--- src/rtl/ps2_mouse_pkg.sv ---
// Shared types and constants for the PS/2 mouse tracker.
// Latency: n/a (declarations only).
// Backpressure: n/a.
package ps2_mouse_pkg;

  // Packet assembly state: which byte of the packet is expected next.
  typedef enum logic [1:0] {
    B0 = 2'd0,
    B1 = 2'd1,
    B2 = 2'd2,
    B3 = 2'd3
  } pkt_state_t;

  // Bit positions inside the first (header) byte of a mouse packet.
  localparam int L    = 0;
  localparam int R    = 1;
  localparam int M    = 2;
  localparam int SYNC = 3;
  localparam int XS   = 4;
  localparam int YS   = 5;
  localparam int XO   = 6;
  localparam int YO   = 7;

  // start + 8 data + parity + stop
  localparam int FRAME_BITS = 11;

endpackage

--- src/rtl/ps2_rx_byte.sv ---
// PS/2 receive path: synchronise and de-glitch ps2_c/ps2_d, deserialise 11-bit frames, check framing.
// Latency: byte strobe one cycle after the filtered falling edge that samples the stop bit.
// Backpressure: none; the PS/2 device cannot be stalled, so bytes are strobed out unconditionally.
// Ports: i_clk/i_rst_n clock and async active-low reset; i_ps2_c/i_ps2_d raw pins;
//        i_busy high while a packet is partially assembled; o_byte_data/o_byte_valid/o_byte_err
//        received byte and its good/bad strobes; o_timeout one-cycle pulse on mid-frame/packet idle.
module ps2_rx_byte
  import ps2_mouse_pkg::*;
#(
  parameter int FILTER_LEN  = 8,
  parameter int TIMEOUT_CYC = 50000
) (
  input  logic       i_clk,
  input  logic       i_rst_n,
  input  logic       i_ps2_c,
  input  logic       i_ps2_d,
  input  logic       i_busy,
  output logic [7:0] o_byte_data,
  output logic       o_byte_valid,
  output logic       o_byte_err,
  output logic       o_timeout
);

  localparam int FLT_W = $clog2(FILTER_LEN + 1);
  localparam int TO_W  = $clog2(TIMEOUT_CYC + 1);
  localparam logic [FLT_W-1:0] FLT_LAST = FLT_W'(FILTER_LEN - 1);
  localparam logic [TO_W-1:0]  TO_LAST  = TO_W'(TIMEOUT_CYC - 1);
  localparam logic [3:0]       BIT_LAST = 4'(FRAME_BITS - 1);

  logic [1:0]       r_c_sync;
  logic [1:0]       r_d_sync;
  logic             r_c_flt;
  logic [FLT_W-1:0] r_flt_cnt;
  logic [3:0]       r_bit_cnt;
  logic [9:0]       r_shift;
  logic [TO_W-1:0]  r_to_cnt;
  logic [7:0]       r_byte;
  logic             r_byte_vld;
  logic             r_byte_err;

  logic w_c_s;
  logic w_d_s;
  logic w_fall;
  logic w_active;
  logic w_timeout;
  logic w_frame_ok;

  assign w_c_s = r_c_sync[1];
  assign w_d_s = r_d_sync[1];

  // The filtered clock flips on the FILTER_LEN-th consecutive sample that disagrees with it;
  // a falling edge is that flip while the filtered clock is currently high.
  assign w_fall = r_c_flt && !w_c_s && (r_flt_cnt == FLT_LAST);

  // r_shift holds bits 0..9 once the stop bit arrives: [0] start, [8:1] data, [9] parity.
  assign w_frame_ok = !r_shift[0] && (^r_shift[9:1]) && w_d_s;

  assign w_active  = (r_bit_cnt != 4'd0) || i_busy;
  assign w_timeout = w_active && !w_fall && (r_to_cnt == TO_LAST);

  always_ff @(posedge i_clk or negedge i_rst_n) begin
    if (!i_rst_n) begin
      r_c_sync  <= 2'b11;
      r_d_sync  <= 2'b11;
      r_c_flt   <= 1'b1;
      r_flt_cnt <= '0;
    end else begin
      r_c_sync <= {r_c_sync[0], i_ps2_c};
      r_d_sync <= {r_d_sync[0], i_ps2_d};
      if (w_c_s == r_c_flt) begin
        r_flt_cnt <= '0;
      end else if (r_flt_cnt == FLT_LAST) begin
        r_c_flt   <= w_c_s;
        r_flt_cnt <= '0;
      end else begin
        r_flt_cnt <= r_flt_cnt + 1'b1;
      end
    end
  end

  always_ff @(posedge i_clk or negedge i_rst_n) begin
    if (!i_rst_n) begin
      r_bit_cnt  <= 4'd0;
      r_shift    <= '0;
      r_byte     <= 8'h00;
      r_byte_vld <= 1'b0;
      r_byte_err <= 1'b0;
    end else begin
      r_byte_vld <= 1'b0;
      r_byte_err <= 1'b0;
      if (w_fall) begin
        if (r_bit_cnt == BIT_LAST) begin
          r_byte     <= r_shift[8:1];
          r_byte_vld <= w_frame_ok;
          r_byte_err <= !w_frame_ok;
          r_bit_cnt  <= 4'd0;
        end else begin
          r_shift   <= {w_d_s, r_shift[9:1]};
          r_bit_cnt <= r_bit_cnt + 4'd1;
        end
      end else if (w_timeout) begin
        r_bit_cnt <= 4'd0;
      end
    end
  end

  // Idle watchdog: restarted by every bit, only advances while something is half-received.
  always_ff @(posedge i_clk or negedge i_rst_n) begin
    if (!i_rst_n) begin
      r_to_cnt <= '0;
    end else if (w_fall || w_timeout) begin
      r_to_cnt <= '0;
    end else if (w_active) begin
      r_to_cnt <= r_to_cnt + 1'b1;
    end
  end

  assign o_byte_data  = r_byte;
  assign o_byte_valid = r_byte_vld;
  assign o_byte_err   = r_byte_err;
  assign o_timeout    = w_timeout;

endmodule

--- src/rtl/ps2_mouse_tracker.sv ---
// PS/2 mouse front end: assembles 3-byte (or 4-byte wheel) packets and tracks a clamped cursor.
// Latency: outputs and pkt_valid update one cycle after the final byte strobe of a packet.
// Backpressure: none; every complete packet is applied immediately.
// Ports: clk/rst clock and async active-low reset; ps2_c/ps2_d raw PS/2 pins;
//        XMouseVGA/YMouseVGA cursor position; Botones {M,R,L}; wheel signed delta;
//        pkt_valid one-cycle update pulse; frame_err one-cycle bad-frame pulse.
module ps2_mouse_tracker
  import ps2_mouse_pkg::*;
#(
  parameter int COORD_W     = 10,
  parameter int X_MAX       = 639,
  parameter int Y_MAX       = 479,
  parameter int X_INIT      = 320,
  parameter int Y_INIT      = 240,
  parameter int WHEEL_EN    = 0,
  parameter int FILTER_LEN  = 8,
  parameter int TIMEOUT_CYC = 50000
) (
  input  logic               clk,
  input  logic               rst,
  input  logic               ps2_c,
  input  logic               ps2_d,
  output logic [COORD_W-1:0] XMouseVGA,
  output logic [COORD_W-1:0] YMouseVGA,
  output logic [2:0]         Botones,
  output logic [3:0]         wheel,
  output logic               pkt_valid,
  output logic               frame_err
);

  localparam logic signed [COORD_W+1:0] XMAX_S = (COORD_W+2)'(X_MAX);
  localparam logic signed [COORD_W+1:0] YMAX_S = (COORD_W+2)'(Y_MAX);

  logic [7:0] w_byte;
  logic       w_byte_vld;
  logic       w_byte_err;
  logic       w_timeout;
  logic       w_busy;

  pkt_state_t r_state;
  pkt_state_t w_state_nxt;
  logic       w_cap0;
  logic       w_cap1;
  logic       w_cap2;
  logic       w_update;

  logic [2:0]         r_hdr_btn;
  logic               r_hdr_xs;
  logic               r_hdr_ys;
  logic               r_hdr_xo;
  logic               r_hdr_yo;
  logic [7:0]         r_b1;
  logic [7:0]         r_b2;
  logic [COORD_W-1:0] r_x;
  logic [COORD_W-1:0] r_y;
  logic [2:0]         r_btn;
  logic [3:0]         r_wheel;
  logic               r_pkt_vld;

  logic [7:0]                 w_b2;
  logic signed [COORD_W+1:0]  w_dx;
  logic signed [COORD_W+1:0]  w_dy;
  logic signed [COORD_W+1:0]  w_x_sum;
  logic signed [COORD_W+1:0]  w_y_sum;

  assign w_busy = (r_state != B0);

  ps2_rx_byte #(
    .FILTER_LEN  (FILTER_LEN),
    .TIMEOUT_CYC (TIMEOUT_CYC)
  ) u_rx (
    .i_clk        (clk),
    .i_rst_n      (rst),
    .i_ps2_c      (ps2_c),
    .i_ps2_d      (ps2_d),
    .i_busy       (w_busy),
    .o_byte_data  (w_byte),
    .o_byte_valid (w_byte_vld),
    .o_byte_err   (w_byte_err),
    .o_timeout    (w_timeout)
  );

  always_ff @(posedge clk or negedge rst) begin
    if (!rst) r_state <= B0;
    else      r_state <= w_state_nxt;
  end

  // A good byte takes priority over a coincident timeout.
  always_comb begin
    w_state_nxt = r_state;
    w_cap0      = 1'b0;
    w_cap1      = 1'b0;
    w_cap2      = 1'b0;
    w_update    = 1'b0;
    if (w_byte_err) begin
      w_state_nxt = B0;
    end else if (w_byte_vld) begin
      case (r_state)
        B0: begin
          // Header bytes always have bit 3 set; anything else is a stray byte while resyncing.
          if (w_byte[SYNC]) begin
            w_cap0      = 1'b1;
            w_state_nxt = B1;
          end
        end
        B1: begin
          w_cap1      = 1'b1;
          w_state_nxt = B2;
        end
        B2: begin
          if (WHEEL_EN != 0) begin
            w_cap2      = 1'b1;
            w_state_nxt = B3;
          end else begin
            w_update    = 1'b1;
            w_state_nxt = B0;
          end
        end
        default: begin
          w_update    = 1'b1;
          w_state_nxt = B0;
        end
      endcase
    end else if (w_timeout) begin
      w_state_nxt = B0;
    end
  end

  // The y byte is the byte arriving now for 3-byte packets, the stored one when a wheel byte follows.
  assign w_b2 = (WHEEL_EN != 0) ? r_b2 : w_byte;

  assign w_dx = r_hdr_xo ? '0 : {{(COORD_W-7){r_hdr_xs}}, r_hdr_xs, r_b1};
  assign w_dy = r_hdr_yo ? '0 : {{(COORD_W-7){r_hdr_ys}}, r_hdr_ys, w_b2};

  // Screen y grows downward while PS/2 +y means up, hence the subtraction.
  assign w_x_sum = $signed({2'b00, r_x}) + w_dx;
  assign w_y_sum = $signed({2'b00, r_y}) - w_dy;

  function automatic logic [COORD_W-1:0] f_clamp(input logic signed [COORD_W+1:0] v,
                                                 input logic signed [COORD_W+1:0] vmax);
    logic [COORD_W-1:0] res;
    if (v[COORD_W+1])  res = '0;
    else if (v > vmax) res = vmax[COORD_W-1:0];
    else               res = v[COORD_W-1:0];
    return res;
  endfunction

  always_ff @(posedge clk or negedge rst) begin
    if (!rst) begin
      r_hdr_btn <= 3'b000;
      r_hdr_xs  <= 1'b0;
      r_hdr_ys  <= 1'b0;
      r_hdr_xo  <= 1'b0;
      r_hdr_yo  <= 1'b0;
      r_b1      <= 8'h00;
      r_b2      <= 8'h00;
      r_x       <= COORD_W'(X_INIT);
      r_y       <= COORD_W'(Y_INIT);
      r_btn     <= 3'b000;
      r_wheel   <= 4'h0;
      r_pkt_vld <= 1'b0;
    end else begin
      r_pkt_vld <= w_update;
      if (w_cap0) begin
        r_hdr_btn <= {w_byte[M], w_byte[R], w_byte[L]};
        r_hdr_xs  <= w_byte[XS];
        r_hdr_ys  <= w_byte[YS];
        r_hdr_xo  <= w_byte[XO];
        r_hdr_yo  <= w_byte[YO];
      end
      if (w_cap1) r_b1 <= w_byte;
      if (w_cap2) r_b2 <= w_byte;
      if (w_update) begin
        r_x     <= f_clamp(w_x_sum, XMAX_S);
        r_y     <= f_clamp(w_y_sum, YMAX_S);
        r_btn   <= r_hdr_btn;
        r_wheel <= (WHEEL_EN != 0) ? w_byte[3:0] : 4'h0;
      end
    end
  end

  assign XMouseVGA = r_x;
  assign YMouseVGA = r_y;
  assign Botones   = r_btn;
  assign wheel     = r_wheel;
  assign pkt_valid = r_pkt_vld;
  assign frame_err = w_byte_err;

endmodule

--- config.mk ---
export PLATFORM = asap7
export DESIGN_NAME = ps2_mouse_tracker
export DESIGN_NICKNAME = d
export VERILOG_FILES = /design/src/rtl/ps2_mouse_pkg.sv /design/src/rtl/ps2_rx_byte.sv /design/src/rtl/ps2_mouse_tracker.sv
export SDC_FILE = /design/constraint.sdc
export NUM_CORES = 1
export LEC_CHECK = 0
export BUFFER_PORTS_ARGS = -buffer_cell BUFx2_ASAP7_75t_R
export CAP_MARGIN = 15
export CELL_PAD_IN_SITES_DETAIL_PLACEMENT = 1
export CELL_PAD_IN_SITES_GLOBAL_PLACEMENT = 1
export CORE_MARGIN = 1
export CORE_UTILIZATION = 30
export CORNER = TC
export DETAILED_ROUTE_END_ITERATION = 7
export PLACE_DENSITY_LB_ADDON = 0.1
export SYNTH_ARGS = -nofsm -noshare
export SYNTH_HDL_FRONTEND = slang
export SYNTH_SLANG_ARGS = --single-unit
--- constraint.sdc ---
# times in ps, capacitances in fF
create_clock -name clk -period 560 [get_ports clk]
set_input_delay 112 -clock clk [delete_from_list [all_inputs] [get_ports clk]]
set_output_delay 112 -clock clk [all_outputs]
set_load 1 [all_outputs]
== Word-level counts from Yosys, hierarchy flattened ==
Cells that the tools add are included.
Word-level totals
  output and inout bits: 29
  input bits: 4
  register bits: 90
  word-level logic and storage cells: 92
Cells by class
  bitwise operators: 2
  $lt $le $gt $ge: 2
  reductions and logical operators: 24
  $add $sub $neg: 5
  multiplexer cells: 32
  eq/ne operators: 6
Operators by type and width (count)
  $mux W10: 4
  $mux W16: 2
  $mux W12: 2
  $mux W4: 5
  $add A16 B1 Y16 const B: 1
  $eq A16 B16 Y1 const B: 1
  $mux W1: 14
  $add A11 B12 Y12: 1
  $gt A12 B10 Y1 const B: 1
  $gt A12 B11 Y1 const B: 1
  $sub A11 B12 Y12: 1
  $reduce_xor A9 Y1: 1
  $add A4 B1 Y4 const B: 2
  $mux W2: 4
  $reduce_and A2 Y1: 4
  $logic_and A1 B1 Y1: 6
  $reduce_bool A2 Y1: 3
  $eq A4 B3 Y1 const B: 1
  $eq A4 B4 Y1 const B: 1
  $logic_not A1 Y1: 4
  $ne A4 B3 Y1 const B: 1
  $pmux W2 S2: 1
  $reduce_bool A4 Y1: 1
  $reduce_bool A3 Y1: 1
  6 further kinds: 8

== Depth between registers and ports, before layout ==
Gate-level depths: netlist of run 1.
  word-level depth: 9
  depth in mapped cells: 14

== Hierarchy ==
A second synthesis of run 1 with hierarchy kept.
Second synthesis, totals
  cells, all modules: 614
  area, all modules: 85.978 sq um
By module, submodules not included
  ps2_mouse_tracker: times used 1, area an instance 49.791 sq um, cells an instance 388, seq. area each 15.163 sq um
  ps2_rx_byte: times used 1, area an instance 36.188 sq um, cells an instance 226, seq. area each 18.575 sq um

== Least setup slack after synthesis of run 1 ==
Ideal clock, no wire load.
  kind: register to register
  start: register r_hdr_xo
  end: register r_x[5], in the netlist XMouseVGA[5]
  period minus slack after synthesis: 518.5 ps
  setup time: 8.5 ps
  path buffers: 3
  cell stages (with the launch flop): 15
  data arrival time: 510.1 ps
  setup slack: 41.5 ps
  cells stage by stage: DFFASRHQNx1 -> BUFx2 -> BUFx2 -> AND3x1 -> FAx1 -> NOR2x1 -> MAJx2 -> AO32x1 -> AO221x1 -> AOI211x1 -> AND4x1 -> BUFx3 -> INVx1 -> OA211x2 -> OR4x1
Between the ends
  cells in the longest elaborated chain, start to end: 5
Ends and longest elaborated chain
  start, declared: line ps2_mouse_tracker.sv:50  | logic r_hdr_xo;
  start signal, assigned: line ps2_mouse_tracker.sv:168  | r_hdr_xo <= w_byte[XO];
  $mux W12 *: line ps2_mouse_tracker.sv:132  | assign w_dx = r_hdr_xo ? '0 : {{(COORD_W-7){r_hdr_xs}}, r_hdr_xs, r_b1};
  $add A11 B12 Y12 *: line ps2_mouse_tracker.sv:136  | assign w_x_sum = $signed({2'b00, r_x}) + w_dx;
  $gt A12 B11 Y1: line ps2_mouse_tracker.sv:143  | else if (v > vmax) res = vmax[COORD_W-1:0];
  $mux W10: line ps2_mouse_tracker.sv:143
  $mux W10 *: line ps2_mouse_tracker.sv:142  | if (v[COORD_W+1]) res = '0;
  end signal, assigned: line ps2_mouse_tracker.sv:157  | r_x <= COORD_W'(X_INIT);
  end signal, assigned: line ps2_mouse_tracker.sv:174  | r_x <= f_clamp(w_x_sum, XMAX_S);
  end, declared: line ps2_mouse_tracker.sv:54  | logic [COORD_W-1:0] r_x;
Mark *: on every way between the ends. The rest lies on a longest branch, timed or not.
A chain may end at the register's enable or synchronous reset.

== Worst setup path after layout of run 1 ==
  start: register r_hdr_xo
  end: register r_x[0], in the netlist XMouseVGA[0]
Same word-level chain as after synthesis.

==> results of run 1 <==
[stage by stage]
step | power [W] | utilization (%)
after global placement | 0.000160 | 33.4
after global routing | 0.000276 | 33.9
after detailed placement | 0.000161 | 33.4
after CTS | 0.000268 | 33.9
after floorplan | 0.000154 | -
final | 0.000264 | 33.9
[metal layers]
layer	up-vias	GRT usage, %
M3	165	14.2
M5	0	1.69
M1	2196	-
M7	-	0
M6	0	0
M2	3425	15.2
M4	34	0.951
[layout by cell type, fill, tap and decap left out, types with 3 or more instances in the layout]
| cell | n |
|---|---|
| OA211x2_ASAP7_75t_R | 5 |
| XNOR2x2_ASAP7_75t_R | 20 |
| DFFASRHQNx1_ASAP7_75t_R | 89 |
| TIEHIx1_ASAP7_75t_R | 89 |
| OR4x1_ASAP7_75t_R | 10 |
| OA21x2_ASAP7_75t_R | 44 |
| AO32x1_ASAP7_75t_R | 6 |
| AND5x1_ASAP7_75t_R | 7 |
| AOI22x1_ASAP7_75t_R | 4 |
| OAI22x1_ASAP7_75t_R | 5 |
| AO22x1_ASAP7_75t_R | 5 |
| AND2x2_ASAP7_75t_R | 35 |
| AO221x1_ASAP7_75t_R | 9 |
| BUFx2_ASAP7_75t_R | 28 |
| AND4x1_ASAP7_75t_R | 10 |
| INVx1_ASAP7_75t_R | 67 |
| TIELOx1_ASAP7_75t_R | 5 |
| OR2x2_ASAP7_75t_R | 10 |
| AOI21x1_ASAP7_75t_R | 19 |
| BUFx4_ASAP7_75t_R | 9 |
| AND3x1_ASAP7_75t_R | 47 |
| OR3x1_ASAP7_75t_R | 29 |
| XOR2x2_ASAP7_75t_R | 8 |
| BUFx3_ASAP7_75t_R | 9 |
| AO21x1_ASAP7_75t_R | 31 |
| OR5x1_ASAP7_75t_R | 3 |
| MAJx2_ASAP7_75t_R | 5 |
| OAI21x1_ASAP7_75t_R | 19 |
| NOR2x1_ASAP7_75t_R | 14 |
| AOI211x1_ASAP7_75t_R | 4 |
| NAND2x1_ASAP7_75t_R | 47 |
| NOR3x1_ASAP7_75t_R | 4 |
[worst max-delay path, stage by stage, from the launching register on]
cell and delay [ps]:
DFFASRHQNx1_ASAP7_75t_R 82, INVx2_ASAP7_75t_R 17, NOR2x1_ASAP7_75t_R 17, FAx1_ASAP7_75t_R 47, NOR2x1_ASAP7_75t_R 22, MAJx2_ASAP7_75t_R 31, AO32x1_ASAP7_75t_R 40, AO221x1_ASAP7_75t_R 38
AOI211x1_ASAP7_75t_R 26, AND4x1_ASAP7_75t_R 62, INVx1_ASAP7_75t_R 18, OA211x2_ASAP7_75t_R 51, AO221x1_ASAP7_75t_R 37
[logic make-up (layout without fill, tap and decap cells)]
| kind of cell | Yosys count | after routing | share of synthesized area (%) |
|---|---|---|---|
| other cells | 2 | 94 | 0.105 |
| simple gates | 218 | 218 | 24.1 |
| xor+xnor | 28 | 28 | 5.40 |
| fa+ha+maj | 7 | 7 | 1.28 |
| flops | 89 | 89 | 40.6 |
| buf+inv | 99 | 118 | 6.41 |
| compound gates | 158 | 158 | 22.1 |
[path summary, 6_finish.rpt]
check                                         endpoint  slack (ps)
setup / recovery              XMouseVGA[0]$_DFFE_PN0P_          66
hold / removal              u_rx.r_d_sync[0]$_DFF_PN1_          44
setup reg to reg              XMouseVGA[0]$_DFFE_PN0P_          66
hold reg to reg             u_rx.r_d_sync[1]$_DFF_PN1_          47
max in group asynchronous  u_rx.r_shift[1]$_DFFE_PN0P_         362
min in group asynchronous     YMouseVGA[3]$_DFFE_PN0P_          63
[where the power goes]
| part | total, W | switching (W) | internal [W] |
|---|---|---|---|
| logic | 0.0000328 | 0.0000165 | 0.0000162 |
| clock network | 0.000107 | 0.0000654 | 0.0000419 |
| registers | 0.000124 | 0.00000901 | 0.000115 |
[flip-flops by register name (all words and copies together), names as in the netlist, 4 cells and up]
name,flops
u_rx.r_to_cnt,16
XMouseVGA,10
u_rx.r_shift,10
YMouseVGA,9
r_b1,8
u_rx.o_byte_data,8
u_rx.r_bit_cnt,4
u_rx.r_flt_cnt,4
[layout make-up]
cell class | instances | area [um^2]
fillers | 1561 | 180
multi-input cells | 411 | 44.0
flip-flops and latches | 89 | 33.7
tie cells | 94 | 4.11
well taps | 122 | 3.56
inverters | 69 | 3.05
repair buffers | 35 | 2.68
clock buffers | 12 | 1.27
clock inverters | 2 | 0.175
==> out/summary.txt, run 1 <==
LOGIC SYNTHESIS
------------------------------------------------------------------------------------------
Async S/R FF share, synth ...................................................         100%
Summed instance area of the synthesized netlist .............................    83.2 um^2
Biggest area consumer among synthesized cells ............................... DFFASRHQNx1_ASAP7_75t_R
Flop and latch count out of synthesis .......................................           89
Share of synthesized area occupied by flip-flops and latches ................        40.6%
Yosys top cell area share ...................................................        40.6%
Number of library cell types mapped by synthesis ............................           41
Cell types with the largest area share after synthesis ...................... DFFASRHQNx1_ASAP7_75t_R 41%, OA21x2_ASAP7_75t_R 5.4%, AND3x1_ASAP7_75t_R 4.9%
Gate count of the mapped netlist ............................................          601
Main synth FF type .......................................................... DFFASRHQNx1_ASAP7_75t_R
Number of warning messages in the yosys log .................................            1
Top cells by instance count after synthesis ................................. 89 x DFFASRHQNx1_ASAP7_75t_R, 67 x INVx1_ASAP7_75t_R, 47 x AND3x1_ASAP7_75t_R, 47 x NAND2x1_ASAP7_75t_R, 44 x OA21x2_ASAP7_75t_R
Most numerous cell in the Yosys netlist ..................................... DFFASRHQNx1_ASAP7_75t_R
Synthesized area per cell ...................................................   0.138 um^2

DRT
------------------------------------------------------------------------------------------
Highest layer used for signal routing .......................................           M5
DRT antenna net count .......................................................            0
DRC errors left .............................................................            0
Via density per instance ....................................................         6.98
Average wire length per cell after detail routing ...........................      2.25 um
Routed length on M2 .........................................................       798 um
Routed WL ...................................................................      1870 um
Total number of vias ........................................................         5820
First-pass iteration count of the detailed router ...........................            3
Routed wire length on M3 ....................................................       978 um
M4 wire length ..............................................................        60 um
Starting DRC count in detailed routing ......................................          126

CLOCKING
------------------------------------------------------------------------------------------
Post-cts repair resize count ................................................            0
TritonCTS Buffers ...........................................................            9
Root Driver ................................................................. BUFx4_ASAP7_75t_R
Maximum clock path buffer count .............................................            2
CTS tree ....................................................................        built
H-tree levels ...............................................................            3
Clock latency at the later pin of the worst-skew pair .......................        66 ps
Number of buffers inserted to repair setup after CTS ........................            0
Total number of clock tree sinks ............................................           89
CTS Hold Bufs ...............................................................            0
Clock edge transition at the registers on the reported setup and hold paths .        29 ps

GLOBAL ROUTE
------------------------------------------------------------------------------------------
Pin count of the biggest net entering global routing ........................           50
Overall overflow remaining after global route ...............................            0
Global-route total usage across every layer .................................        6.61%
First-pass GRT wire length ..................................................      2920 um
Number of global-route vias before repair ...................................         5540

PWR
------------------------------------------------------------------------------------------
Pwr per Cell Area ........................................................... 2850 mW/mm^2
Largest vdd supply drop .....................................................       951 uV
Reported leakage power ......................................................      77.8 nW

SETUP PATH
------------------------------------------------------------------------------------------
Worst Setup SP .............................................................. r_hdr_xo$_DFFE_PN0P_
Critical path fanouts, max ..................................................            7
RR Startpoint ............................................................... r_hdr_xo$_DFFE_PN0P_
Crit end category ...........................................................         flop
Setup crit start kind .......................................................         flop
Required time at the endpoint of the critical path ..........................       624 ps
CP Class .................................................................... flop to flop
Arrival time reported for the critical path endpoint ........................       558 ps
Count of cells along the worst register-to-register path ....................           12

PLACEMENT
------------------------------------------------------------------------------------------
Post-DP HPWL ................................................................      1420 um
Final weighted congestion in routability-driven placement ...................        0.559
Post-placement setup slack ..................................................      69.8 ps
Number of buffers inserted by port buffering ................................           27
Total placed instance area ..................................................    91.2 um^2
Cell count after placement ..................................................          820

OUTCOME
------------------------------------------------------------------------------------------
Outcome ..................................................................... finished clean

FLOORPLAN
------------------------------------------------------------------------------------------
Initial core utilization ....................................................        30.5%
Number of rows in the core area .............................................           61
Chip width ..................................................................      18.7 um
Placeable core region .......................................................     273 um^2
Num ports ...................................................................           33
Die ar. .....................................................................     348 um^2
Die Y .......................................................................      18.7 um

TIMING
------------------------------------------------------------------------------------------
Fin. max-slew vios ..........................................................            0
Unrepaired setup endpoints after global routing .............................        false
Final total negative setup slack ............................................         0 ps
Hold Worst Slack ............................................................      43.9 ps
Worst setup margin ..........................................................      65.9 ps
F_max .......................................................................     2020 MHz
Hold Violations, Final ......................................................            0
Slew at the pin with the worst max-slew slack ...............................       191 ps
Worst clock skew on the final layout ........................................      5.27 ps
Endpoints failing setup .....................................................            0
Min Tclk post-route .........................................................       494 ps
Final worst path period share ...............................................        88.2%
Max-slew headroom ...........................................................        40.4%

RUN
------------------------------------------------------------------------------------------
Maximum Capacitance Violations ..............................................            0

FINISH
------------------------------------------------------------------------------------------
Fraction of layout instances using a drive strength above 1 .................        26.0%
Final Instance Count excl. Fillers ..........................................          834
Total non-filler cell area in the finished layout ...........................    92.6 um^2
Antenna diode instance count ................................................            0
Number of nets in the layout ................................................          715
Area grow syn2layout ........................................................        11.3%

HOLD PATH
------------------------------------------------------------------------------------------
Class of the tightest hold or removal check ................................. primary input to flop
Worst hold start ............................................................        ps2_d
Worst hold path depth .......................................................            1

Power figures use the tool's default switching activity.
==> inputs of run 2 (changes only) <==
==> constraint.sdc (replaced) <==
# times in ps, capacitances in fF
create_clock -name clk -period 525 [get_ports clk]
set_input_delay 105 -clock clk [delete_from_list [all_inputs] [get_ports clk]]
set_output_delay 105 -clock clk [all_outputs]
set_load 1 [all_outputs]
==> run 2 against run 1 <==
Compared with the run above: final cell count rose by 0.12%; critical path depth unchanged; via count is 0.17% higher; sequential share of layout area about the same; fmax increased by 4.1%; critical endpoint is now YMouseVGA[2]$_DFFE_PN0P_.
==> out/summary.txt, run 2 (same netlist as run 1, synthesis figures left out) <==
SETUP PATH
------------------------------------------------------------------------------------------
Worst path slowest cell ..................................................... DFFASRHQNx1_ASAP7_75t_R
Arrival time reported for the critical path endpoint ........................       520 ps   -38 ps
Crit end category ...........................................................         flop
Required time at the endpoint of the critical path ..........................       571 ps   -53 ps
Largest stage delay on the critical path ....................................        68 ps   -14 ps
Dominant cell type by count on the critical path ............................ AO21x1_ASAP7_75t_R
CP Class .................................................................... flop to flop
Critical path fanouts, max ..................................................            6   -1
Setup crit start kind .......................................................         flop
Worst path cell trace ....................................................... INVx1 > AND3x1 > FAx1 > INVx1 > AO21x1 > AO21x1 > AO32x1 > AO21x1 > XNOR2x2 > OR3x1 > OA211x2 > OAI22x1

TIMING
------------------------------------------------------------------------------------------
Final worst path period share ...............................................        90.4%   +2.2 points
F_max .......................................................................     2110 MHz   +4.1%
Final total negative setup slack ............................................         0 ps   unchanged
Endpoints failing setup .....................................................            0   unchanged
Min Tclk post-route .........................................................       475 ps   -19.6 ps
Hold Worst Slack ............................................................      36.6 ps   -7.27 ps
Unrepaired setup endpoints after global routing .............................        false
Worst clock skew on the final layout ........................................      4.90 ps   -0.372 ps
Hold Violations, Final ......................................................            0   unchanged
Fin. max-slew vios ..........................................................            0   unchanged
Slew at the pin with the worst max-slew slack ...............................       226 ps   +35.5 ps
Max-slew headroom ...........................................................        29.3%   -11 points

HOLD PATH
------------------------------------------------------------------------------------------
Class of the tightest hold or removal check ................................. primary input to flop

GLOBAL ROUTE
------------------------------------------------------------------------------------------
Number of global-route vias before repair ...................................         5627   +1.6%
Overall overflow remaining after global route ...............................            0   unchanged
First-pass GRT wire length ..................................................      2980 um   +2.0%
Pin count of the biggest net entering global routing ........................           60   +20%
Global-route total usage across every layer .................................        6.72%   +0.11 points

DRT
------------------------------------------------------------------------------------------
Routed length on M2 .........................................................       766 um   -4.0%
DRT antenna net count .......................................................            0   unchanged
Starting DRC count in detailed routing ......................................          129   +2.4%
Routed wire length on M3 ....................................................       996 um   +1.8%
First-pass iteration count of the detailed router ...........................            4   +1
DRC errors left .............................................................            0   unchanged
Total number of vias ........................................................         5830   +0.17%
Via density per instance ....................................................         6.98   about the same
Routed WL ...................................................................      1870 um   -0.48%
M4 wire length ..............................................................        64 um   +6.7%
Average wire length per cell after detail routing ...........................      2.23 um   -0.60%

FLOORPLAN
------------------------------------------------------------------------------------------
Initial core utilization ....................................................        30.5%   unchanged
Placeable core region .......................................................     273 um^2   unchanged
Chip width ..................................................................      18.7 um   unchanged
Die ar. .....................................................................     348 um^2   unchanged
Number of rows in the core area .............................................           61   unchanged
Die Y .......................................................................      18.7 um   unchanged
Num ports ...................................................................           33   unchanged

PWR
------------------------------------------------------------------------------------------
Net switching power .........................................................  0.0000950 W   +4.6%
Reported leakage power ......................................................      78.0 nW   +0.14%
Proportion of total power due to net switching ..............................        35.1%   +0.67 points
Part of the total power dissipated in sequential elements ...................        49.0%   +2.0 points
Combinational fraction of design power ......................................        12.8%   +0.4 points
Sum of internal, switching and leakage power ................................   0.000271 W   +2.6%
Int Power ...................................................................   0.000176 W   +1.5%
Largest vdd supply drop .....................................................       914 uV   -3.9%
Pwr per Cell Area ........................................................... 2930 mW/mm^2   +2.6%
Relative contribution of the clock network to total power ...................        38.3%   -2.3 points

CLOCKING
------------------------------------------------------------------------------------------
Maximum clock path buffer count .............................................            2   unchanged
Clock latency at the later pin of the worst-skew pair .......................        65 ps   about the same
Post-cts repair resize count ................................................            0   unchanged
Root Driver ................................................................. BUFx4_ASAP7_75t_R
CTS tree ....................................................................        built
TritonCTS Buffers ...........................................................            9   unchanged
Clock edge transition at the registers on the reported setup and hold paths .        27 ps   -2 ps
Number of buffers inserted to repair setup after CTS ........................            0   unchanged
Total number of clock tree sinks ............................................           89   unchanged
CTS Hold Bufs ...............................................................            0   unchanged
H-tree levels ...............................................................            3   unchanged

PLACEMENT
------------------------------------------------------------------------------------------
Post-DP HPWL ................................................................      1410 um   -0.27%
Number of buffers inserted by port buffering ................................           27   unchanged
Total placed instance area ..................................................    91.3 um^2   +0.19%
Final weighted congestion in routability-driven placement ...................        0.531   -4.9%

FINISH
------------------------------------------------------------------------------------------
Fraction of layout instances using a drive strength above 1 .................        26.1%   +0.10 points
Combined area of the multi-input logic cells ................................    44.0 um^2   unchanged
Commonest non-fill, non-tap cells in the layout ............................. 89 x DFFASRHQNx1_ASAP7_75t_R, 89 x TIEHIx1_ASAP7_75t_R, 67 x INVx1_ASAP7_75t_R
Area taken by flip-flops and latches ........................................    33.7 um^2   unchanged
Area grow syn2layout ........................................................        11.3%   about the same
Largest reg by FF count ..................................................... u_rx.r_to_cnt
Number of flip-flops in the largest register ................................           16   unchanged
Number of nets in the layout ................................................          717   +0.28%
Fillers .....................................................................         1578   +1.1%
Total non-filler cell area in the finished layout ...........................    92.6 um^2   about the same
Antenna diode instance count ................................................            0   unchanged

OUTCOME
------------------------------------------------------------------------------------------
Outcome ..................................................................... finished clean

RUN
------------------------------------------------------------------------------------------
Maximum Capacitance Violations ..............................................            0   unchanged

[run 2: changes by cell type in the layout (fill, tap and decap cells not counted)]
cell | previous run | this run
INVx3_ASAP7_75t_R | 1 | 2
BUFx10_ASAP7_75t_R | 1 | 0
BUFx2_ASAP7_75t_R | 28 | 27
BUFx3_ASAP7_75t_R | 9 | 11
[run 2: critical path, delay by kind of cell, from the launching register on]
kind	cells	cell delay (ps)
buffers and inverters	2	52
flip-flops	1	68
AO/OA/AOI/OAI	6	180
adder cells (fa/ha/maj)	1	29
AND/OR/NAND/NOR	2	86
XOR/XNOR	1	39
[run 2: power by group through the flow]
| stage | Combinational (W) | Sequential, W | Clock [W] |
|---|---|---|---|
| final | 0.0000346 | 0.000133 | 0.000104 |
| after global routing | 0.0000371 | 0.000133 | 0.000114 |
| after CTS | 0.0000348 | 0.000133 | 0.000108 |
| after detailed placement | 0.0000346 | 0.000137 | 0 |
| after global placement | 0.0000344 | 0.000136 | 0 |
| after floorplan | 0.0000294 | 0.000135 | 0 |
[run 2: area by class of cell]
class	count	share of cell area (%)
clock buffer	10	1.07
clock inverter	3	0.268
inverter	69	3.29
multi-input combinational	411	47.6
sequential	89	36.4
tap	122	3.84
tie	94	4.44
timing repair buffer	37	3.09
[run 2: through the flow]
| stage | std cells | worst slack (ps) | util [%] |
|---|---|---|---|
| 2_1_floorplan | 693 | 6.46 | - |
| 3_3_place_gp | 822 | 62.9 | 33.5 |
| 3_5_place_dp | 822 | 54.4 | 33.5 |
| 4_1_cts | 835 | 50.6 | 33.9 |
| 5_1_grt | 835 | 31.6 | 33.9 |
| 6_report | 835 | 50.5 | 33.9 |
[run 2: final timing paths]
check | to | start | cells after the start | slack, ps
min reg2reg | u_rx.r_d_sync[1]$_DFF_PN1_ | u_rx.r_d_sync[0]$_DFF_PN1_ | 1 | 46
min in group asynchronous | YMouseVGA[8]$_DFFE_PN0P_ | rst | 1 | 64
max | YMouseVGA[2]$_DFFE_PN0P_ | u_rx.o_byte_data[0]$_DFFE_PN0P_ | 12 | 50
max reg2reg | YMouseVGA[2]$_DFFE_PN0P_ | u_rx.o_byte_data[0]$_DFFE_PN0P_ | 12 | 50
min | u_rx.r_c_sync[0]$_DFF_PN1_ | ps2_c | 1 | 37
max in group asynchronous | r_b1[6]$_DFFE_PN0P_ | rst | 2 | 324
[run 2: per-layer routing]
metal / track usage, % / share of wire, %
M2: 15.0 / 41
M3: 14.8 / 53
M4: 1.04 / 3.4
M5: 1.64 / 2.0
M6: 0 / 0
M7: 0 / 0
==> inputs of run 3 (changes only) <==
--- a/config.mk
+++ b/config.mk
@@ -16,4 +16,6 @@
 export PLACE_DENSITY_LB_ADDON = 0.1
 export SYNTH_ARGS = -nofsm -noshare
 export SYNTH_HDL_FRONTEND = slang
+export SYNTH_HIERARCHICAL = 1
+export SYNTH_MINIMUM_KEEP_SIZE = 0
 export SYNTH_SLANG_ARGS = --single-unit
==> run 3 against run 2 <==
Compared with the run above: synthesized cell count is 2.2% higher; largest power group unchanged; clock-buffer cell count is 1 lower; sequential share of layout area is 1.0 points lower; critical path type unchanged; fmax is 5.4% lower; global-route usage is 0.53 points lower; utilization is 0.22 points lower; clock power is 16% higher; critical path depth stayed put; flip-flop and latch count stayed put; non-clock buffer count is 1 lower.
==> out/summary.txt, run 3 <==
FLOORPLAN
------------------------------------------------------------------------------------------
Die ar. .....................................................................     358 um^2   +3.0%
Chip width ..................................................................      18.9 um   +1.5%
Initial core utilization ....................................................        30.4%   -0.082 points
Placeable core region .......................................................     283 um^2   +3.6%
Number of rows in the core area .............................................           62   +1.6%
Die Y .......................................................................      18.9 um   +1.5%
Num ports ...................................................................           33   unchanged

DRT
------------------------------------------------------------------------------------------
Via density per instance ....................................................         6.76   -3.2%
DRT antenna net count .......................................................            0   unchanged
Average wire length per cell after detail routing ...........................      2.10 um   -6.1%
Starting DRC count in detailed routing ......................................          163   +26%
DRC errors left .............................................................            0   unchanged
Routed WL ...................................................................      1780 um   -4.6%
First-pass iteration count of the detailed router ...........................            3   -1
Total number of vias ........................................................         5737   -1.6%

PLACEMENT
------------------------------------------------------------------------------------------
Post-placement setup slack ..................................................      27.6 ps   -26.9 ps
Total placed instance area ..................................................    93.2 um^2   +2.0%
Final weighted congestion in routability-driven placement ...................        0.550   +3.5%
Number of buffers inserted by port buffering ................................           27   unchanged
Post-DP HPWL ................................................................      1330 um   -6.3%

CLOCKING
------------------------------------------------------------------------------------------
Post-cts repair resize count ................................................            0   unchanged
Total number of clock tree sinks ............................................           89   unchanged
Clock latency at the later pin of the worst-skew pair .......................        69 ps   +4 ps
TritonCTS Buffers ...........................................................            9   unchanged
CTS tree ....................................................................        built
H-tree levels ...............................................................            3   unchanged
Clock edge transition at the registers on the reported setup and hold paths .        34 ps   +7 ps
CTS Hold Bufs ...............................................................            0   unchanged
Number of buffers inserted to repair setup after CTS ........................            0   unchanged
Root Driver ................................................................. BUFx4_ASAP7_75t_R
Maximum clock path buffer count .............................................            2   unchanged

HOLD PATH
------------------------------------------------------------------------------------------
Worst hold path depth .......................................................            1   unchanged
Worst hold start ............................................................        ps2_d
Worst Hold Endpoint ......................................................... u_rx/r_d_sync[0]$_DFF_PN1_
Class of the tightest hold or removal check ................................. primary input to flop

FINISH
------------------------------------------------------------------------------------------
Total non-filler cell area in the finished layout ...........................    95.3 um^2   +2.9%
Antenna diode instance count ................................................            0   unchanged
Final Core Density ..........................................................        33.7%   -0.22 points
Area grow syn2layout ........................................................        10.9%
Fraction of layout instances using a drive strength above 1 .................        26.3%   +0.26 points
Fillers .....................................................................         1623   +2.9%
Largest reg by FF count ..................................................... u_rx/r_to_cnt
Commonest non-fill, non-tap cells in the layout ............................. 89 x DFFASRHQNx1_ASAP7_75t_R, 89 x TIEHIx1_ASAP7_75t_R, 70 x INVx1_ASAP7_75t_R
Number of flip-flops in the largest register ................................           16   unchanged
Number of nets in the layout ................................................          726   +1.3%

OUTCOME
------------------------------------------------------------------------------------------
Outcome ..................................................................... finished clean

LOGIC SYNTHESIS
------------------------------------------------------------------------------------------
Yosys top cell area share ...................................................        39.2%   -1.3 points
Number of library cell types mapped by synthesis ............................           46   +12%
Top cells by instance count after synthesis ................................. 89 x DFFASRHQNx1_ASAP7_75t_R, 71 x INVx1_ASAP7_75t_R, 50 x AO21x1_ASAP7_75t_R
Flop and latch count out of synthesis .......................................           89   unchanged
Gate count of the mapped netlist ............................................          614   +2.2%
Cell types with the largest area share after synthesis ...................... DFFASRHQNx1_ASAP7_75t_R 39%, XNOR2x2_ASAP7_75t_R 5.2%, AO21x1_ASAP7_75t_R 5.1%
Post-synthesis compound-gate area fraction ..................................        22.8%   +0.66 points
Most numerous cell in the Yosys netlist ..................................... DFFASRHQNx1_ASAP7_75t_R
Synthesized-area fraction occupied by adder cells ...........................        1.09%   -0.19 points
Xor and xnor fraction of the mapped netlist area ............................        6.72%   +1.3 points
Simple-gate portion of the synthesized area .................................        22.6%   -1.5 points
Share of synthesized area occupied by flip-flops and latches ................        39.2%   -1.3 points
Number of warning messages in the yosys log .................................           33   +32
Async S/R FF share, synth ...................................................         100%   unchanged
Biggest area consumer among synthesized cells ............................... DFFASRHQNx1_ASAP7_75t_R
Main combinational cell family by area after synthesis ...................... compound AO/OA/AOI/OAI gates
Synthesized area per cell ...................................................   0.140 um^2   +1.2%
Main synth FF type .......................................................... DFFASRHQNx1_ASAP7_75t_R
Summed instance area of the synthesized netlist .............................    86.0 um^2   +3.3%

GLOBAL ROUTE
------------------------------------------------------------------------------------------
Global-route total usage across every layer .................................        6.18%   -0.53 points
First-pass GRT wire length ..................................................      2890 um   -3.0%
Overall overflow remaining after global route ...............................            0   unchanged
Number of global-route vias before repair ...................................         5659   +0.57%
Pin count of the biggest net entering global routing ........................           55   -8.3%

SETUP PATH
------------------------------------------------------------------------------------------
Crit end category ...........................................................         flop
Critical path fanouts, max ..................................................            6   unchanged
Required time at the endpoint of the critical path ..........................       573 ps   +2 ps
Count of cells along the worst register-to-register path ....................           12   unchanged
Register-to-register setup slack ............................................        23 ps   -27 ps
RR Startpoint ............................................................... u_rx/o_byte_data[0]$_DFFE_PN0P_
Setup crit start kind .......................................................         flop
Destination of the worst register-to-register timing path ................... YMouseVGA[4]$_DFFE_PN1P_
Arrival time reported for the critical path endpoint ........................       549 ps   +29 ps
CP Class .................................................................... flop to flop

PWR
------------------------------------------------------------------------------------------
Part of the total power dissipated in sequential elements ...................        45.6%   -3.4 points
Relative contribution of the clock network to total power ...................        42.2%   +3.9 points
Largest vdd supply drop .....................................................      1040 uV   +13%
Combinational fraction of design power ......................................        12.2%   -0.6 points
Net switching power .........................................................   0.000108 W   +14%
Pwr per Cell Area ........................................................... 3010 mW/mm^2   +2.9%
Int Power ...................................................................   0.000179 W   +1.8%
Proportion of total power due to net switching ..............................        37.6%   +2.5 points
Reported leakage power ......................................................      80.2 nW   +2.9%

RUN
------------------------------------------------------------------------------------------
Maximum Capacitance Violations ..............................................            0   unchanged

TIMING
------------------------------------------------------------------------------------------
Slew at the pin with the worst max-slew slack ...............................       217 ps   -8.96 ps
Final worst path period share ...............................................        95.5%   +5.2 points
F_max .......................................................................     1990 MHz   -5.4%
Max-slew headroom ...........................................................        32.1%   +2.8 points
Unrepaired setup endpoints after global routing .............................        false
Final total negative setup slack ............................................         0 ps   unchanged
Endpoints failing setup .....................................................            0   unchanged
Hold Violations, Final ......................................................            0   unchanged
Fin. max-slew vios ..........................................................            0   unchanged
Worst setup margin ..........................................................      23.4 ps   -27.1 ps
Min Tclk post-route .........................................................       502 ps   +27.1 ps
Worst clock skew on the final layout ........................................      6.50 ps   +1.60 ps

[run 3: cell types whose count changed in the layout (fill, tap and decap cells not counted), sizes merged, moves of 5 or more]
cell,before,now
INV,72,77
AOI21,19,31
AO21,31,51
NAND2,47,27
XNOR2,20,28
OR4,10,16
OAI21,19,12
AND2,36,30
NOR2,14,32
OA21,44,30
AO221,9,2
OA211,5,12
[run 3: critical path: stages (launching register included)]
cell	delay [ps]
DFFASRHQNx1_ASAP7_75t_R	67
INVx1_ASAP7_75t_R	25
AND3x1_ASAP7_75t_R	26
INVx2_ASAP7_75t_R	11
FAx1_ASAP7_75t_R	33
OA21x2_ASAP7_75t_R	33
OA211x2_ASAP7_75t_R	43
OA221x2_ASAP7_75t_R	41
OR5x1_ASAP7_75t_R	56
AND3x1_ASAP7_75t_R	27
OR5x2_ASAP7_75t_R	58
OA211x2_ASAP7_75t_R	44
OAI22x1_ASAP7_75t_R	15
[run 3: routing by layer]
| layer | routed length, um | GRT usage (%) | share of wire (%) |
|---|---|---|---|
| M3 | 965 | 13.9 | 54 |
| M2 | 730 | 13.2 | 41 |
| M6 | 0 | 0 | 0 |
| M4 | 54 | 1.36 | 3.0 |
| M5 | 30 | 1.28 | 1.7 |
| M7 | 0 | 0 | 0 |
[run 3: per-stage QoR]
stage	power [W]	hold WS, ps	instances
after floorplan	0.000163	46.6	705
after global placement	0.000169	46.9	833
after detailed placement	0.000170	47.3	833
after CTS	0.000292	28.7	849
after global routing	0.000300	24.4	849
final	0.000287	30.4	849
[run 3: power groups by stage]
| stage | Combinational [W] | Clock, W | Sequential (W) |
|---|---|---|---|
| after floorplan | 0.0000288 | 0 | 0.000134 |
| after global placement | 0.0000347 | 0 | 0.000135 |
| after CTS | 0.0000354 | 0.000126 | 0.000131 |
| after global routing | 0.0000375 | 0.000131 | 0.000132 |
| final | 0.0000352 | 0.000121 | 0.000131 |
| after detailed placement | 0.0000353 | 0 | 0.000135 |
[run 3: cells by family (layout without fill, tap and decap cells)]
logic type	Yosys count	count (layout)
AO/OA/AOI/OAI	168	168
XOR/XNOR	36	36
adder cells (fa/ha/maj)	6	6
buffers and inverters	104	124
flip-flops	89	89
other	3	94
AND/OR/NAND/NOR	208	208
[run 3: layout make-up]
| cell class | instances | area, um^2 | share of cell area (%) |
|---|---|---|---|
| Multi-Input combinational cell | 418 | 45.7 | 48.0 |
| Sequential cell | 89 | 33.7 | 35.4 |
| Tie cell | 94 | 4.11 | 4.31 |
| Tap cell | 124 | 3.62 | 3.79 |
| Inverter | 72 | 3.18 | 3.33 |
| Timing Repair Buffer | 36 | 2.83 | 2.97 |
| Clock inverter | 7 | 1.18 | 1.24 |
| Clock buffer | 9 | 0.919 | 0.964 |
[run 3: worst max-delay path by stage]
stage                                    start                  endpoint  slack, ps  cells after the start
2_1_floorplan             r_hdr_yo$_DFFE_PN0P_  YMouseVGA[4]$_DFFE_PN1P_          2                     13
4_1_cts        u_rx/o_byte_data[0]$_DFFE_PN0P_  YMouseVGA[4]$_DFFE_PN1P_         23                     12
6_report       u_rx/o_byte_data[0]$_DFFE_PN0P_  YMouseVGA[4]$_DFFE_PN1P_         23                     12
3_3_place_gp   u_rx/o_byte_data[0]$_DFFE_PN0P_  YMouseVGA[4]$_DFFE_PN1P_         33                     12
5_1_grt        u_rx/o_byte_data[0]$_DFFE_PN0P_  YMouseVGA[4]$_DFFE_PN1P_          7                     12
3_5_place_dp   u_rx/o_byte_data[0]$_DFFE_PN0P_  YMouseVGA[4]$_DFFE_PN1P_         28                     12
